File: src/rtl/axis_uart_tx_gen.sv
// AXI-Stream to UART serialiser: one accepted beat is sent as up to CHARS characters,
// with runtime baud divisor, optional parity, tkeep-selected characters and tlast framing.
module axis_uart_tx_gen #(
    parameter int AXI_DATA_WIDTH = 32,
    parameter int DATA_BITS      = 8,
    parameter int PARITY_MODE    = 1,
    parameter int STOP_BITS      = 1,
    parameter int BYTE_ORDER     = 0,
    parameter int DIV_WIDTH      = 16
) (
    input  logic                                  aclk,
    input  logic                                  areset,
    input  logic [DIV_WIDTH-1:0]                  baud_div,
    input  logic [AXI_DATA_WIDTH-1:0]             s_axis_tdata,
    input  logic [AXI_DATA_WIDTH/DATA_BITS-1:0]   s_axis_tkeep,
    input  logic                                  s_axis_tlast,
    input  logic                                  s_axis_tvalid,
    output logic                                  s_axis_tready,
    output logic                                  uart_tx,
    output logic                                  tx_busy,
    output logic                                  tx_done,
    output logic                                  frame_done
);

    localparam int CHARS = AXI_DATA_WIDTH / DATA_BITS;
    localparam int IDXW  = (CHARS > 1) ? $clog2(CHARS) : 1;
    localparam int BCW   = $clog2(DATA_BITS + 1);

    localparam logic [BCW-1:0]       LAST_DATA = BCW'(DATA_BITS - 1);
    localparam logic [BCW-1:0]       LAST_STOP = BCW'(STOP_BITS - 1);
    localparam logic [DIV_WIDTH-1:0] MIN_DIV   = DIV_WIDTH'(2);

    typedef enum logic [2:0] {
        IDLE,
        START,
        DATA,
        PARITY,
        STOP,
        DONE
    } state_t;

    // Next character: highest pending index for MSB-first, lowest for LSB-first.
    function automatic logic [IDXW-1:0] pick_char(input logic [CHARS-1:0] mask);
        logic [IDXW-1:0] r;
        r = '0;
        for (int i = 0; i < CHARS; i++) begin
            int k;
            k = (BYTE_ORDER == 0) ? i : (CHARS - 1 - i);
            if (mask[k]) r = IDXW'(k);
        end
        return r;
    endfunction

    function automatic logic [DATA_BITS-1:0] char_at(input logic [AXI_DATA_WIDTH-1:0] word,
                                                     input logic [IDXW-1:0]           idx);
        int base;
        base = int'(idx) * DATA_BITS;
        return word[base +: DATA_BITS];
    endfunction

    function automatic logic parity_of(input logic [DATA_BITS-1:0] c);
        return (^c) ^ (PARITY_MODE == 2);
    endfunction

    state_t                  state_q, state_d;
    logic [DIV_WIDTH-1:0]    baud_cnt_q, baud_cnt_d;
    logic [BCW-1:0]          bit_cnt_q, bit_cnt_d;
    logic [CHARS-1:0]        pend_q, pend_d;
    logic                    uart_tx_q, uart_tx_d;
    logic                    tready_q, tready_d;
    logic                    busy_q, busy_d;
    logic                    done_q, done_d;
    logic                    frame_q, frame_d;

    logic [AXI_DATA_WIDTH-1:0] tdata_q, tdata_d;
    logic                      tlast_q, tlast_d;
    logic [DIV_WIDTH-1:0]      div_q, div_d;
    logic [DATA_BITS-1:0]      char_q, char_d;
    logic                      par_q, par_d;

    logic [CHARS-1:0]          sel_mask;
    logic [AXI_DATA_WIDTH-1:0] sel_word;
    logic [IDXW-1:0]           sel_idx;
    logic [DATA_BITS-1:0]      sel_char;
    logic [CHARS-1:0]          sel_onehot;
    logic                      bit_tick;
    logic                      load_char;

    always_comb begin
        state_d    = state_q;
        baud_cnt_d = '0;
        bit_cnt_d  = bit_cnt_q;
        pend_d     = pend_q;
        tdata_d    = tdata_q;
        tlast_d    = tlast_q;
        div_d      = div_q;
        char_d     = char_q;
        par_d      = par_q;
        load_char  = 1'b0;

        // In IDLE the first character comes straight from the bus so START follows transfer.
        sel_mask = (state_q == IDLE) ? s_axis_tkeep : pend_q;
        sel_word = (state_q == IDLE) ? s_axis_tdata : tdata_q;
        sel_idx  = pick_char(sel_mask);
        sel_char = char_at(sel_word, sel_idx);
        for (int i = 0; i < CHARS; i++) begin
            sel_onehot[i] = (IDXW'(i) == sel_idx);
        end

        bit_tick = (baud_cnt_q == div_q - 1'b1);

        case (state_q)
            IDLE: begin
                if (s_axis_tvalid && tready_q) begin
                    tdata_d = s_axis_tdata;
                    tlast_d = s_axis_tlast;
                    div_d   = (baud_div < MIN_DIV) ? MIN_DIV : baud_div;
                    if (s_axis_tkeep == '0) begin
                        state_d = DONE;
                    end else begin
                        load_char = 1'b1;
                    end
                end
            end
            START: begin
                baud_cnt_d = bit_tick ? '0 : baud_cnt_q + 1'b1;
                if (bit_tick) begin
                    state_d   = DATA;
                    bit_cnt_d = '0;
                end
            end
            DATA: begin
                baud_cnt_d = bit_tick ? '0 : baud_cnt_q + 1'b1;
                if (bit_tick) begin
                    char_d = char_q >> 1;
                    if (bit_cnt_q == LAST_DATA) begin
                        bit_cnt_d = '0;
                        state_d   = (PARITY_MODE != 0) ? PARITY : STOP;
                    end else begin
                        bit_cnt_d = bit_cnt_q + 1'b1;
                    end
                end
            end
            PARITY: begin
                baud_cnt_d = bit_tick ? '0 : baud_cnt_q + 1'b1;
                if (bit_tick) begin
                    state_d   = STOP;
                    bit_cnt_d = '0;
                end
            end
            STOP: begin
                baud_cnt_d = bit_tick ? '0 : baud_cnt_q + 1'b1;
                if (bit_tick) begin
                    if (bit_cnt_q == LAST_STOP) begin
                        bit_cnt_d = '0;
                        if (pend_q != '0) begin
                            load_char = 1'b1;
                        end else begin
                            state_d = DONE;
                        end
                    end else begin
                        bit_cnt_d = bit_cnt_q + 1'b1;
                    end
                end
            end
            DONE: begin
                state_d = IDLE;
            end
            default: begin
                state_d = IDLE;
            end
        endcase

        if (load_char) begin
            state_d   = START;
            char_d    = sel_char;
            par_d     = parity_of(sel_char);
            pend_d    = sel_mask & ~sel_onehot;
            bit_cnt_d = '0;
        end

        // The line follows the current state, giving one cycle from transfer to start bit.
        case (state_q)
            START:   uart_tx_d = 1'b0;
            DATA:    uart_tx_d = char_q[0];
            PARITY:  uart_tx_d = par_q;
            default: uart_tx_d = 1'b1;
        endcase

        tready_d = (state_d == IDLE);
        busy_d   = (state_d == START) || (state_d == DATA) ||
                   (state_d == PARITY) || (state_d == STOP);
        done_d   = (state_d == DONE);
        frame_d  = (state_d == DONE) && tlast_d;
    end

    always_ff @(posedge aclk) begin
        if (areset) begin
            state_q    <= IDLE;
            baud_cnt_q <= '0;
            bit_cnt_q  <= '0;
            pend_q     <= '0;
            uart_tx_q  <= 1'b1;
            tready_q   <= 1'b0;
            busy_q     <= 1'b0;
            done_q     <= 1'b0;
            frame_q    <= 1'b0;
        end else begin
            state_q    <= state_d;
            baud_cnt_q <= baud_cnt_d;
            bit_cnt_q  <= bit_cnt_d;
            pend_q     <= pend_d;
            uart_tx_q  <= uart_tx_d;
            tready_q   <= tready_d;
            busy_q     <= busy_d;
            done_q     <= done_d;
            frame_q    <= frame_d;
        end
    end

    always_ff @(posedge aclk) begin
        tdata_q <= tdata_d;
        tlast_q <= tlast_d;
        div_q   <= div_d;
        char_q  <= char_d;
        par_q   <= par_d;
    end

    assign s_axis_tready = tready_q;
    assign uart_tx       = uart_tx_q;
    assign tx_busy       = busy_q;
    assign tx_done       = done_q;
    assign frame_done    = frame_q;

endmodule

File: config.mk
export PLATFORM = ihp-sg13g2
export DESIGN_NAME = axis_uart_tx_gen
export DESIGN_NICKNAME = d
export VERILOG_FILES = /design/src/rtl/axis_uart_tx_gen.sv
export SDC_FILE = /design/constraint.sdc
export NUM_CORES = 1
export LEC_CHECK = 0
export BUFFER_PORTS_ARGS = -buffer_cell sg13g2_buf_2
export CORE_MARGIN = 22
export CORE_UTILIZATION = 53
export CTS_CLUSTER_SIZE = 6
export DETAILED_ROUTE_END_ITERATION = 8
export PLACE_DENSITY = 0.84
export SETUP_SLACK_MARGIN = 0.05
export SYNTH_ARGS = -nofsm -noshare
export SYNTH_HDL_FRONTEND = slang
export SYNTH_SLANG_ARGS = --single-unit
export TNS_END_PERCENT = 30
File: constraint.sdc
create_clock -name aclk -period 2 [get_ports aclk]
set_clock_uncertainty 0.2 [all_clocks]
set_input_delay 0.2 -clock aclk [delete_from_list [all_inputs] [get_ports aclk]]
set_output_delay 0.2 -clock aclk [all_outputs]
set_load 0.01 [all_outputs]
Word level (Yosys, flattened, before mapping)

Cells that the tools add are included.

ROM bits: 0
Latch bits: 0
Word-level logic and storage cells: 95
Register bits after elaboration: 90
Input bits: 56
RAM bits: 0
Output and inout port bits: 5
Memories: 0

Order comparisons: 1
Div/mod/pow operators: 0
Mux-type cells: 34
Reduce and logical (&&, ||, !) cells: 22
Shift-type cells: 1
$add $sub $neg: 3
Multiply operators: 0
Equal/unequal tests: 17
Bitwise logic cells: 3

Operators by type and width:

| operator                                            | number |
|---|---|
| 2-to-1 mux 32 bit                                   | 1 |
| indexed part select 32 x 6 -> 8 bit                 | 1 |
| 2-to-1 mux 3 bit                                    | 10 |
| 2-to-1 mux 4 bit                                    | 6 |
| 2-to-1 mux 8 bit                                    | 3 |
| adder 16 x 1 -> 16 bit, second input constant       | 1 |
| == test 16 bit                                      | 1 |
| < comparator 16 x 2 -> 1 bit, second input constant | 1 |
| subtractor 16 x 1 -> 16 bit, second input constant  | 1 |
| case mux 3 bit (5 select lines)                     | 1 |
| == test 3 x 2 -> 1 bit, second input constant       | 4 |
| case mux 4 bit (3 select lines)                     | 1 |
| == test 3 bit, second input constant                | 3 |
| logical NOT 4 bit                                   | 2 |
| 2-to-1 mux 1 bit                                    | 8 |
| parity 8 bit                                        | 1 |
| == test 3 x 1 -> 1 bit, second input constant       | 2 |
| logical NOT 3 bit                                   | 2 |
| adder 4 x 1 -> 4 bit, second input constant         | 1 |
| AND 4 bit                                           | 1 |
| == test 2 bit, first input constant                 | 2 |
| == test 4 x 3 -> 1 bit, second input constant       | 1 |
| 2-to-1 mux 2 bit                                    | 2 |
| != test 2 bit, second input constant                | 2 |
| 17 further kinds                                    | 23 |

Depth between registers and ports, before layout

Gate-level depths: netlist of the first run.

Depth after elaboration: 10
Gate-level depth with buffers: 14
Mapped depth without buffers: 9

Worst setup path after synthesis of the first run

OpenSTA, ideal clock, no wires.

Path type: flip-flop to flip-flop
Start: reg div_q[1]
End: reg char_q[4]
Period minus slack after synthesis: 2123 ps
Path buffers: 3
Setup time: 122 ps
Setup slack: -123 ps
Data required time: 1678 ps
Stages on the path, launching flop included: 13
Data arrival time: 1800 ps
Cell sequence: dfrbpq_1 buf_8 or4_2 nor4_1 mux2_1 a22oi_1 and4_1 buf_8 nand2_2 nor3_1 buf_2 mux2_1 mux2_1

Cells in the longest elaborated chain, start to end: 6
Elaborated cells on any way between the ends: 8
Classes of those cells: add/sub (1); eq/ne (1); mux (3); reduce/logical (3)

RTL lines:

| what                                 | RTL line | text |
|---|---|---|
| from (decl)                          | 77       | `logic [DIV_WIDTH-1:0] div_q, div_d;` |
| from (signal assigned)               | 224      | `div_q <= div_d;` |
| subtractor 16 x 1 -> 16 bit (*)      | 110      | `bit_tick = (baud_cnt_q == div_q - 1'b1);` |
| == test 16 bit (*)                   | 110      |  |
| 2-to-1 mux 1 bit                     | 153      | `if (bit_tick) begin` |
| case mux 1 bit (2 select lines)      | 112      | `case (state_q)` |
| nonzero test 2 bit (no source line)  | -        |  |
| AND reduction 2 bit (no source line) | -        |  |
| to (signal assigned)                 | 225      | `char_q <= char_d;` |
| to (decl)                            | 78       | `logic [DATA_BITS-1:0] char_q, char_d;` |

Every way passes the cells marked *; elsewhere a longest branch is shown, timed or not.
A chain may end at the register's enable or synchronous reset.

Worst setup path after layout of the first run

Start: reg div_q[1]
End: reg par_q

Cells in the longest elaborated chain, start to end: 4

RTL lines:

| what                            | RTL line | text |
|---|---|---|
| subtractor 16 x 1 -> 16 bit     | 110      |  |
| == test 16 bit                  | 110      |  |
| 2-to-1 mux 1 bit                | 153      |  |
| case mux 1 bit (2 select lines) | 112      |  |
| to (signal assigned)            | 226      | `par_q <= par_d;` |
| to (decl)                       | 79       | `logic par_q, par_d;` |

Every way passes these cells.

==> results of run 1 <==
==> worst max-delay path, cell delays in order, from the launching register on <==
cell	delay [ns]
sg13g2_dfrbpq_2	0.19
sg13g2_or4_2	0.29
sg13g2_nor4_2	0.21
sg13g2_mux2_1	0.22
sg13g2_a22oi_1	0.10
sg13g2_and4_2	0.22
sg13g2_and2_2	0.14
sg13g2_buf_2	0.09
sg13g2_a21o_1	0.15
sg13g2_buf_1	0.10
sg13g2_nand4_1	0.11
sg13g2_nand3b_1	0.07
==> how the worst max path moves through the flow <==
stage,end,slack (ns),start
floorplan,char_q[4]$_DFFE_PP_,-0.03,div_q[1]$_SDFFCE_PN1P_
global placement,s_axis_tready$_SDFF_PP0_,-0.02,div_q[1]$_SDFFCE_PN1P_
detailed placement,frame_done$_SDFF_PP0_,-0.11,div_q[7]$_SDFFCE_PN0P_
CTS,pend_q[1]$_SDFFE_PP0P_,-0.07,div_q[3]$_SDFFCE_PN0P_
global route,par_q$_DFFE_PP_,-0.34,div_q[1]$_SDFFCE_PN1P_
finish,par_q$_DFFE_PP_,-0.21,div_q[1]$_SDFFCE_PN1P_
==> cell usage after synthesis <==
cell type | n | area share (%)
sg13g2_mux2_1 | 54 | 11
sg13g2_o21ai_1 | 44 | 4.4
sg13g2_tiehi | 1 | 0.079
sg13g2_a22oi_1 | 8 | 0.95
sg13g2_buf_4 | 8 | 1.3
sg13g2_nor2_1 | 43 | 3.4
sg13g2_nor2b_1 | 4 | 0.40
sg13g2_or4_1 | 3 | 0.48
sg13g2_nor4_2 | 2 | 0.48
sg13g2_buf_2 | 5 | 0.50
sg13g2_buf_1 | 22 | 1.7
sg13g2_a21oi_1 | 25 | 2.5
sg13g2_and4_2 | 1 | 0.18
sg13g2_or3_2 | 2 | 0.32
sg13g2_and3_1 | 3 | 0.42
sg13g2_inv_1 | 29 | 1.7
sg13g2_a21oi_2 | 1 | 0.16
sg13g2_or2_1 | 6 | 0.60
sg13g2_mux4_1 | 1 | 0.42
sg13g2_nand2_1 | 41 | 3.3
sg13g2_dfrbpq_1 | 82 | 44
sg13g2_inv_2 | 2 | 0.16
sg13g2_xnor2_1 | 19 | 3.0
sg13g2_and2_1 | 4 | 0.40
sg13g2_nor4_1 | 11 | 1.3
sg13g2_or3_1 | 4 | 0.56
sg13g2_or4_2 | 2 | 0.36
sg13g2_nand3_1 | 24 | 2.4
sg13g2_nand3b_1 | 5 | 0.70
sg13g2_and4_1 | 5 | 0.79
sg13g2_xor2_1 | 13 | 2.1
sg13g2_nand4_1 | 15 | 1.8
sg13g2_a221oi_1 | 11 | 1.7
sg13g2_or2_2 | 1 | 0.12
sg13g2_a21o_1 | 8 | 1.1
sg13g2_nor3_1 | 14 | 1.4
sg13g2_nor3_2 | 1 | 0.18
sg13g2_nand2b_1 | 14 | 1.4
sg13g2_buf_8 | 9 | 2.3
sg13g2_nand2_2 | 2 | 0.24
==> layer usage <==
layer	wire length, µm	share of wire (%)	GRT usage, %
Metal3	8600	41	13.3
Metal2	10800	52	24.5
Metal5	0	0	0
Metal4	1440	6.9	0.622
==> registers in the layout, summed over array words and instances, names as in the netlist, 3 cells and up <==
signal	cells
baud_cnt_q	16
bit_cnt_q	4
char_q	8
div_q	16
pend_q	3
state_q	3
tdata_q	25
==> area by class of cell <==
type | count | share of cell area, %
tie cells | 82 | 4.99
repair buffers | 208 | 18.2
inverters | 31 | 1.44
clock inverters | 14 | 0.638
clock buffers | 17 | 3.28
flip-flops and latches | 82 | 33.7
multi-input cells | 391 | 37.8
==> power by group <==
group	switching, mW	internal (mW)	total [mW]
logic	0.787	0.798	1.59
registers	0.213	2.94	3.15
clock network	0.466	0.625	1.09
==> kinds of logic (layout without fill, tap and decap cells) <==
group / count (synthesis) / in the layout / synth area share, %
simple gates: 207 / 207 / 21.1
compound gates: 97 / 97 / 10.8
other cells: 1 / 82 / 0.0795
mux: 55 / 55 / 11.1
xor+xnor: 32 / 32 / 5.09
flops: 82 / 82 / 44.0
buf+inv: 75 / 270 / 7.73
==> repair_timing <==
| item | 4_1_cts | 5_1_grt |
|---|---|---|
| pin swaps | 18 | 16 |
| endpoints found under the setup margin | 47 | 64 |
| setup buffers | 9 | 7 |
| hold endpoints to repair | 56 | 5 |
| resized for setup | 26 | 11 |
==> stage by stage <==
stage          total power, mW  util [%]  setup TNS (ns)  cell area [µm²]  cells
2_1_floorplan             4.22         -          -0.184             9760    630
3_3_place_gp              4.51      62.2          -0.158            10500    735
3_5_place_dp              4.59      62.2           -2.56            10500    735
4_1_cts                   5.77      70.3          -0.707            11800    819
5_1_grt                   6.08      70.9           -8.22            11900    825
6_report                  5.83      70.9           -4.74            11900    825
==> summary by stage, run 1 <==
Floorplanning
The area of the core region is 16800 µm². The initial utilization of the core area, before any placement, comes to 54.2%. The width of the chip is 175 µm. The die area is 30700 µm². The y dimension of the die is 175 µm. The floorplan has 34 rows. For this design the top-level I/O count stands at 61. The well-tap cell count is 0.

Synth
For this run, the number of Yosys warnings is 1. Summing the sequential cell areas from Yosys gives 44.0% of the chip area. The register bit total from synthesis is 82. The post-synthesis instance area is 9130 µm². The count of distinct cell types in the synthesized netlist is 40. In the synthesized netlist, the number of instances is 549. In this run the mean area of a mapped cell was 16.6 µm².

Placement
The number of input and output port buffers inserted is 60. The worst slack at placement is -0.110 ns. The detailed placer's ending HPWL is 14700 µm. Routability-driven placement finished with a final weighted congestion of 0.557.

Run
The tool flagged a number of max-cap violations equal to 0.

Global route
The via count of the first global-routing pass is 4906. The largest net degree at the start of global routing is 17. The initial antenna violation count is 0. The aggregate global-route resource usage is 9.25%. The first-pass GRT wire length is 32700 µm. After global routing the overflow that remains totals 0.

Hold path
The worst hold path passes through 2 cells. The beginning of the worst hold path is areset. The class of the tightest hold or removal check is primary input to register. The worst hold path terminates at pend_q[0]$_SDFFE_PP0P_.

Routing
The remaining number of nets flagged by the antenna check after routing is 0. The starting DRC count in detailed routing is 339. The number of vias after detailed routing is 4971. Dividing the detail-routed via count by the number of cells gives 6.03.

The pre-antenna-repair detailed-routing pass consisted of 4 iterations. After detailed routing, the total wire length is 20900 µm. In the routed design, unresolved DRC markers number 0. The per-cell routed wire length is 25.3 µm.

Power
For this design the static power due to leakage is 402 nW. Power spread over the standard cell area amounts to 488 nW/µm². Across the VDD grid, the largest voltage drop is 8.14 mV.

Layout
Across the whole layout, storage elements account for 4020 µm². The total inserted antenna cells is 0. The library cells used most frequently in the layout, excluding fill and tap cells, are sg13g2_buf_1 (83), sg13g2_tiehi (82), sg13g2_dfrbpq_1 (79). After filler insertion, the fill cell instance count of the layout stands at 713.

The net count of the finished layout is 869. Of the cells placed in the final design, the portion with a size suffix greater than 1 is 16.8%. The area taken by multi-input logic gates is 4510 µm².

The leading cell type in the layout, fill and taps excluded is sg13g2_buf_1. The synthesis-to-layout area growth is 30.7%.

STA
The max-fanout violation count is 1. The setup slack of the critical path after layout is -0.209 ns. Setup repair after global routing could not meet its margin everywhere. The minimum clock period after layout is 2.21 ns. The post-route worst hold slack is -0.150 ns. The final max-slew violation count is 0. Timing would allow up to 453 MHz. Measured against its own limit, the worst slew margin works out to 81.2%.

For the pin with the worst max-slew slack, the measured transition is 0.471 ns. The worst path uses 110% of the clock period. Setup violations remaining at the end of the flow were counted as 39. The count of final hold-check violations is 5.

Clocking
The number of clock sinks seen by CTS is 82. In this run the deepest clock path goes through 2 buffers. Clock-pin slew was measured on the worst setup and hold paths at 0.04 ns. The master cell of the clock root buffer is sg13g2_buf_4.

In this run, post-CTS hold repair placed 44 buffers. The source-to-sink clock delay at the later pin of the worst-skew pair is 0.34 ns. The clock tree from TritonCTS is built.

The number of H-tree levels is 4. The number of buffers created by CTS is 17.

Status
The run finished, with violations left. The checks that failed: negative hold slack, max-fanout violations, negative setup slack.

Worst setup path
For the worst flop-to-flop path, the logic depth is 11. The critical path required time is 2.01 ns. Along the worst path, the maximum fanout reaches 4. The endpoint identified for the worst register-to-register timing path is par_q$_DFFE_PP_. Data on the critical path arrives at its endpoint at 2.22 ns. The type of the worst setup path is register to register. The worst setup path is launched from a register.

In this run the critical register-to-register path is launched from div_q[1]$_SDFFCE_PN1P_. The setup check on the worst reg-to-reg path leaves a slack of -0.21 ns. STA classifies the critical path endpoint as a register.
(Power assumes the default switching activity.)
==> run 2, diff against run 1 <==
- TNS_END_PERCENT: 30 -> 10
==> run 2 against run 1 <==
Net effect:
- the flow still finishes with violations (negative hold slack, max-fanout violations, negative setup slack)
- flip-flop and latch count unchanged
- critical path depth unchanged
- non-clock buffer count down 17
- global-route usage down 0.52 points
- wire length down 7.3%
- fmax up 7.1%
- core utilization down 1.0 points
- cell area down 1.4%
==> summary by stage, run 2 (same netlist as run 1, synthesis figures left out) <==
STA
The setup slack of the critical path after layout is -0.0620 ns (+0.147 ns). The worst slew margin relative to its limit came to 87.4% (+6.2 points). The count of final hold-check violations is 9 (+4). The max-fanout violation count is 1 (unchanged). The final setup TNS is -0.548 ns (+4.20 ns). Setup repair after global routing could not meet its margin everywhere. The final max-slew violation count came to 0 (unchanged). The post-route worst hold slack is -0.149 ns (+0.000836 ns). The number of failing setup endpoints in the final timing report was 19 (-51%).

The maximum frequency from static timing analysis was 485 MHz (+7.1%). The share of the clock period used by the worst path after layout is 103% (-7.3 points). The actual slew at the worst max-slew pin is 0.315 ns (-0.156 ns). The minimum clock period after layout came to 2.06 ns (-0.147 ns).

Hold path
The class of the tightest hold or removal check is primary input to register. The worst hold path begins at areset.

Layout
The total inserted antenna cells is 0 (unchanged). In the final layout, the registers with the most flip-flops are tdata_q: 25 flops, baud_cnt_q: 16 flops, div_q: 16 flops. The library cells used most frequently in the layout, excluding fill and tap cells, are sg13g2_tiehi (82), sg13g2_dfrbpq_1 (78), sg13g2_buf_1 (71). The layout cell share with drive strength beyond 1 was 16.0% (-0.88 points). The area growth from synthesis to layout is 28.8%. More flip-flops sit in one register than any other, and that register is tdata_q.

Leaving out fill and tap cells, the most frequent cell in the layout is sg13g2_tiehi. The number of flip-flops in the largest register is 25 (unchanged). The net count of the finished layout is 852 (-2.0%). The post-route core utilization came to 69.9% (-1.0 points).

Floorplanning
The die area is 30700 µm² (unchanged). The number of rows in the core area is 34 (unchanged). The initial cell density of the core is 54.2% (unchanged). The width of the chip is 175 µm (unchanged). The area of the core region was 16800 µm² (unchanged).

The number of placed I/O pins came to 61 (unchanged). The well-tap cell count was 0 (unchanged). The y dimension of the die came to 175 µm (unchanged).

Power
The static leakage is 408 nW (+1.5%). The overall power after layout is 5.77 mW (-1.0%). The peak supply drop is 9.81 mV (+21%). The power per cell area is 491 nW/µm² (+0.44%).

Routing
The total DRC errors in the routed layout was 0 (unchanged). The number of vias after detailed routing was 4740 (-4.6%). The sum of Metal3 wire segment lengths after detailed routing is 8080 µm (-6.1%). The remaining number of nets flagged by the antenna check after routing is 0 (unchanged). The average vias per placed instance is 5.87 (-2.6%). The final wirelength is 19300 µm (-7.3%). The per-cell routed wire length is 23.9 µm (-5.4%). The number of search-and-repair iterations in the first detailed-routing pass is 5 (+1). The starting DRC count in detailed routing is 353 (+4.1%). The sum of Metal4 wire segment lengths after detailed routing is 944 µm (-34%). The Metal2 routed wirelength after detailed routing came to 10300 µm (-4.8%).

Worst setup path
The register-to-register setup slack was -0.06 ns (+0.15 ns). The count of buffering cells on the critical path with inverters included is 2 (unchanged). The reg-to-reg startpoint is div_q[3]$_SDFFCE_PN0P_. STA classifies the critical path endpoint as a register. The data arrival time of the worst path is 2.08 ns (-0.14 ns). The kind of cell adding the most delay to the critical path is simple AND/OR/NAND/NOR gates. The slowest stage cell on the critical path is sg13g2_or4_2. The worst setup path is of the register to register kind. The largest stage delay on the critical path is 0.28 ns (about the same). The signal on the critical path passes through or4_2 -> nor4_2 -> buf_1 -> nand3_1 -> a22oi_1 -> and4_2 -> buf_2 -> a21o_1 -> nand3_1 -> nor2_1 -> and3_1. The critical path starts at div_q[3]$_SDFFCE_PN0P_.

The most common cell type on the critical path is sg13g2_nand3_1. STA classifies the critical path startpoint as a register. The critical path required time is 2.02 ns (about the same). The top fanout value on the critical path was 4 (unchanged).

Global route
The aggregate global-route resource usage is 8.73% (-0.52 points). The first-pass GRT wire length is 31000 µm (-5.2%). The initial antenna violation count came to 0 (unchanged). The total global routing overflow came to 0 (unchanged). The via count of the first global-routing pass is 4798 (-2.2%). The largest net degree at the start of global routing is 17 (unchanged).

Clocking
The number of buffers on the longest clock path was 2 (unchanged). The number of buffers created by CTS is 17 (unchanged). TritonCTS built the clock tree. The clock-pin slew reported for the worst setup and hold paths after clock tree synthesis came to 0.04 ns (about the same).

The post-cts hold buffer count is 43 (-2.3%). The source-to-sink clock delay at the later pin of the worst-skew pair was 0.34 ns (about the same). The number of clock sinks seen by CTS is 82 (unchanged). The master cell of the clock root buffer is sg13g2_buf_4.

The number of H-tree levels is 4 (unchanged).

Status
The flow ran to the end, but the final reports show violations. The checks that failed: negative hold slack, max-fanout violations, negative setup slack.

Placement
The routability-driven placement congestion ratio came to 0.547 (-1.8%). The number of input and output port buffers inserted is 60 (unchanged). The worst slack at placement is -0.0859 ns (+0.0245 ns). The detailed placer's ending HPWL is 14700 µm (+0.12%).

Run
The total of max-cap violations is 0 (unchanged).
==> run 2: cell types whose count changed in the layout (fill, tap and decap cells not counted), moves of 3 or more <==
cell	delta
sg13g2_buf_1	-12
sg13g2_buf_2	-4
sg13g2_buf_8	-4
sg13g2_a21oi_1	+3
sg13g2_a21oi_2	-3
sg13g2_buf_4	+3
==> run 2: layout make-up <==
cell class	instances	area, µm²
Clock buffer	17	392
Clock inverter	14	76.2
Fill cell	729	5080
Inverter	31	174
Multi-Input combinational cell	391	4480
Sequential cell	82	4020
Tie cell	82	595
Timing Repair Buffer	191	2020
==> run 2: path summary, 6_finish.rpt <==
path                         endpoint  cells past startpoint
max          s_axis_tready$_SDFF_PP0_                     11
min            pend_q[1]$_SDFFE_PP0P_                      2
min reg2reg       char_q[1]$_DFFE_PP_                      2
max reg2reg  s_axis_tready$_SDFF_PP0_                     11
==> run 2: repair_timing <==
item | CTS | global route
pin swaps | 18 | 7
hold endpoints to repair | 52 | 9
setup buffers | 2 | 0
resized for setup | 8 | 16
setup endpoints to repair | 36 | 39
==> run 2: worst register-to-register path: stages, from the launching register on <==
cell	delay, ns
sg13g2_dfrbpq_2	0.20
sg13g2_or4_2	0.28
sg13g2_nor4_2	0.15
sg13g2_buf_1	0.11
sg13g2_nand3_1	0.07
sg13g2_a22oi_1	0.10
sg13g2_and4_2	0.23
sg13g2_buf_2	0.12
sg13g2_a21o_1	0.12
sg13g2_nand3_1	0.12
sg13g2_nor2_1	0.12
sg13g2_and3_1	0.13
==> run 2: power by group <==
group	internal, mW	switching, mW	total, mW
Combinational	0.774	0.755	1.53
Clock	0.624	0.455	1.08
Sequential	2.94	0.220	3.16
Total	4.34	1.43	5.77
==> run 2: per-layer routing <==
metal   vias to the layer above  track usage (%)  part of all wire, %
Metal2                     2129             23.0                   53
Metal4                        4           0.0148                  4.9
Metal1                     2408                -                    -
Metal5                        -                0                0.057
Metal3                      199             13.1                   42
==> run 2: through the flow <==
step	cells	cell area, µm²	hold WS [ns]
final	808	11800	-0.149
after detailed placement	732	10500	0.0941
after global routing	808	11800	-0.155
after CTS	808	11700	-0.164
after floorplan	630	9750	0.0691
after global placement	732	10500	0.0827
==> run 3, diff against run 2 <==
- BUFFER_PORTS_ARGS: -buffer_cell sg13g2_buf_2 -> -buffer_cell sg13g2_buf_1
==> run 3 against run 2 <==
Net effect:
- combinational power hardly changed
- clock-buffer cell count stayed put
- clock power hardly changed
- wire length is 1.1% higher
- largest power group unchanged
- die area stayed put
- non-clock buffer count is 15 higher
- the flow finishes with violations (max-fanout violations, negative setup slack)
==> summary by stage, run 3 (same netlist as run 1, synthesis figures left out) <==
Layout
The largest registers in the layout are tdata_q: 25 flops, baud_cnt_q: 16 flops, div_q: 16 flops. The layout cell share with drive strength beyond 1 came to 8.26% (-7.7 points). The net count of the finished layout came to 867 (+1.8%). The number of fill cells was 778 (+6.7%). The post-route core utilization was 69.8% (-0.086 points). The storage element area came to 4020 µm² (about the same).

The cell area after layout is 11800 µm² (-0.12%). The library cells used most frequently in the layout, excluding fill and tap cells, are sg13g2_buf_1 (138), sg13g2_tiehi (82), sg13g2_dfrbpq_1 (80). The library cell used most frequently in the layout, excluding fill and tap cells, is sg13g2_buf_1. The area taken by multi-input logic gates is 4460 µm² (-0.36%). Ranked by flip-flop count, first place goes to tdata_q. The number of flip-flops in the largest register is 25 (unchanged). The total inserted antenna cells came to 0 (unchanged). The synthesis-to-layout area growth is 28.7%.

Floorplanning
The number of rows in the core area is 34 (unchanged). The number of placed I/O pins is 61 (unchanged). The die area is 30700 µm² (unchanged). The area of the core region is 16800 µm² (unchanged). The initial cell density of the core is 54.2% (unchanged). The y dimension of the die came to 175 µm (unchanged). The well-tap cell count is 0 (unchanged). The width of the chip came to 175 µm (unchanged).

STA
The count of final hold-check violations is 0 (-9). The final max-slew violation count is 0 (unchanged). The share of the clock period used by the worst path after layout came to 106% (+2.5 points). The max-fanout violation count is 1 (unchanged).

The number of failing setup endpoints in the final timing report came to 28 (+9). Setup repair after global routing could not meet its margin everywhere. The worst slew margin relative to its limit is 81.6% (-5.9 points). The post-route worst hold slack is 0.0142 ns (+0.163 ns). The actual slew at the worst max-slew pin is 0.462 ns (+0.147 ns).

The setup slack of the critical path after layout is -0.112 ns (-0.0496 ns). The minimum clock period after layout came to 2.11 ns (+0.0496 ns). The maximum frequency from static timing analysis came to 474 MHz (-2.4%). The final setup TNS is -1.49 ns (-0.938 ns).

Worst setup path
The data arrival time of the worst path is 2.13 ns (+0.05 ns). The critical path goes through or4_2 -> buf_2 -> nor3_2 -> mux2_1 -> nand4_1 -> and4_2 -> buf_8 -> a21o_1 -> nand3_1 -> a21o_1 -> a21oi_1. The critical path required time came to 2.01 ns (about the same). In this design, the critical path's most frequently occurring cell is sg13g2_a21o_1. The number of logic stages on the critical path including buffering is 11 (unchanged). The worst setup path is launched from a register. The count of buffering cells on the critical path with inverters included is 2 (unchanged). The top fanout value on the critical path was 4 (unchanged). The kind of cell adding the most delay to the critical path is simple AND/OR/NAND/NOR gates. The depth of the worst register-to-register path is 11 (unchanged). The largest stage delay on the critical path came to 0.27 ns (about the same).

The largest individual stage delay along the critical path comes from the cell sg13g2_or4_2. The critical path in this run is classified as register to register. STA classifies the critical path endpoint as a register.

Global route
The via count of the first global-routing pass came to 4823 (+0.52%). The initial antenna violation count is 0 (unchanged). The largest net degree at the start of global routing came to 17 (unchanged). The total global routing overflow was 0 (unchanged). The first-pass GRT wire length is 31300 µm (+1.0%). The aggregate global-route resource usage is 8.80% (+0.068 points).

Clocking
The clock-pin slew reported for the worst setup and hold paths after clock tree synthesis came to 0.04 ns (about the same). In this run the clock root is driven by a sg13g2_buf_4. The number of buffers on the longest clock path is 2 (unchanged). The source-to-sink clock delay at the later pin of the worst-skew pair is 0.34 ns (about the same). The number of H-tree levels is 4 (unchanged). The number of buffers created by CTS is 17 (unchanged). The number of clock sinks seen by CTS is 82 (unchanged). The clock tree from TritonCTS is built.

Routing
The Metal2 routed wirelength after detailed routing is 10500 µm (+2.0%). The average vias per placed instance was 5.80 (-1.1%). The sum of Metal3 wire segment lengths after detailed routing is 8170 µm (+1.1%). The number of search-and-repair iterations in the first detailed-routing pass is 5 (unchanged). The per-cell routed wire length is 23.8 µm (-0.72%). The total DRC errors in the routed layout is 0 (unchanged).

The starting DRC count in detailed routing is 300 (-15%). The remaining number of nets flagged by the antenna check after routing was 0 (unchanged). The number of vias after detailed routing is 4773 (+0.70%). The sum of Metal4 wire segment lengths after detailed routing is 833 µm (-12%).

The final wirelength was 19600 µm (+1.1%).

Status
The flow ran to the end, but the final reports show violations. The checks that failed: max-fanout violations, negative setup slack.

Placement
The routability-driven placement congestion ratio is 0.548 (about the same). The cell area reported after detailed placement is 10400 µm² (-0.80%). The number of input and output port buffers inserted is 60 (unchanged). The detailed placer's ending HPWL is 14800 µm (+0.87%).

Hold path
The class of the tightest hold or removal check is primary input to register. The number of stages on the worst hold path is 4 (+2).

Run
The total of max-cap violations came to 0 (unchanged).

Power
The peak supply drop came to 4.65 mV (-53%). The power per cell area is 491 nW/µm² (about the same). The static leakage was 396 nW (-3.0%).
[run 3: changes by cell type in the layout (fill, tap and decap cells not counted), sizes merged]
cell	previous run	this run
buf	165	177
dlygate4sd3	43	46
[run 3: worst register-to-register path, stage by stage, from the launching register on]
cell	delay, ns
sg13g2_dfrbpq_1	0.21
sg13g2_or4_2	0.27
sg13g2_buf_2	0.10
sg13g2_nor3_2	0.14
sg13g2_mux2_1	0.20
sg13g2_nand4_1	0.05
sg13g2_and4_2	0.23
sg13g2_buf_8	0.10
sg13g2_a21o_1	0.12
sg13g2_nand3_1	0.16
sg13g2_a21o_1	0.16
sg13g2_a21oi_1	0.06
[run 3: cell type report]
class                      instances  area share [%]
multi-input combinational        391            38.0
sequential                        82            34.2
timing repair buffer             206            17.3
tie                               82            5.06
clock buffer                      17            3.34
inverter                          31            1.48
clock inverter                    14           0.649
[run 3: worst paths after layout]
kind	from	endpoint	slack (ns)
worst min register to register	tlast_q$_DFF_P_	tlast_q$_DFF_P_	0.09
worst max-delay path	div_q[0]$_SDFFCE_PN0P_	tx_busy$_SDFF_PP0_	-0.11
worst min-delay path	s_axis_tkeep[3]	pend_q[2]$_SDFFE_PP0P_	0.01
worst max register to register	div_q[0]$_SDFFCE_PN0P_	tx_busy$_SDFF_PP0_	-0.11
[run 3: layer usage]
layer	vias up	track usage (%)	share of wire [%]
Metal5	-	0	0.22
Metal3	188	13.1	42
Metal1	2441	-	-
Metal4	6	0.148	4.3
Metal2	2138	23.2	54
[run 3: repair_timing]
item                                    CTS  global route
endpoints found under the setup margin   39            39
hold buffers                             46             0
hold endpoints to repair                 50             0
resized for setup                        13             7
setup buffers                             4             5
pin swaps                                24            10
[run 3: stage by stage]
step | worst slack [ns] | power [mW] | cells
2_1_floorplan | -0.0325 | 4.22 | 630
3_3_place_gp | -0.00244 | 4.48 | 737
3_5_place_dp | -0.102 | 4.57 | 737
4_1_cts | -0.0524 | 5.74 | 818
5_1_grt | -0.203 | 6.04 | 823
6_report | -0.112 | 5.77 | 823
[run 3: power breakdown]
part	switching (mW)	internal, mW	total (mW)
sequential	0.207	2.94	3.15
clock	0.457	0.625	1.08
combinational	0.767	0.773	1.54
total	1.43	4.34	5.77
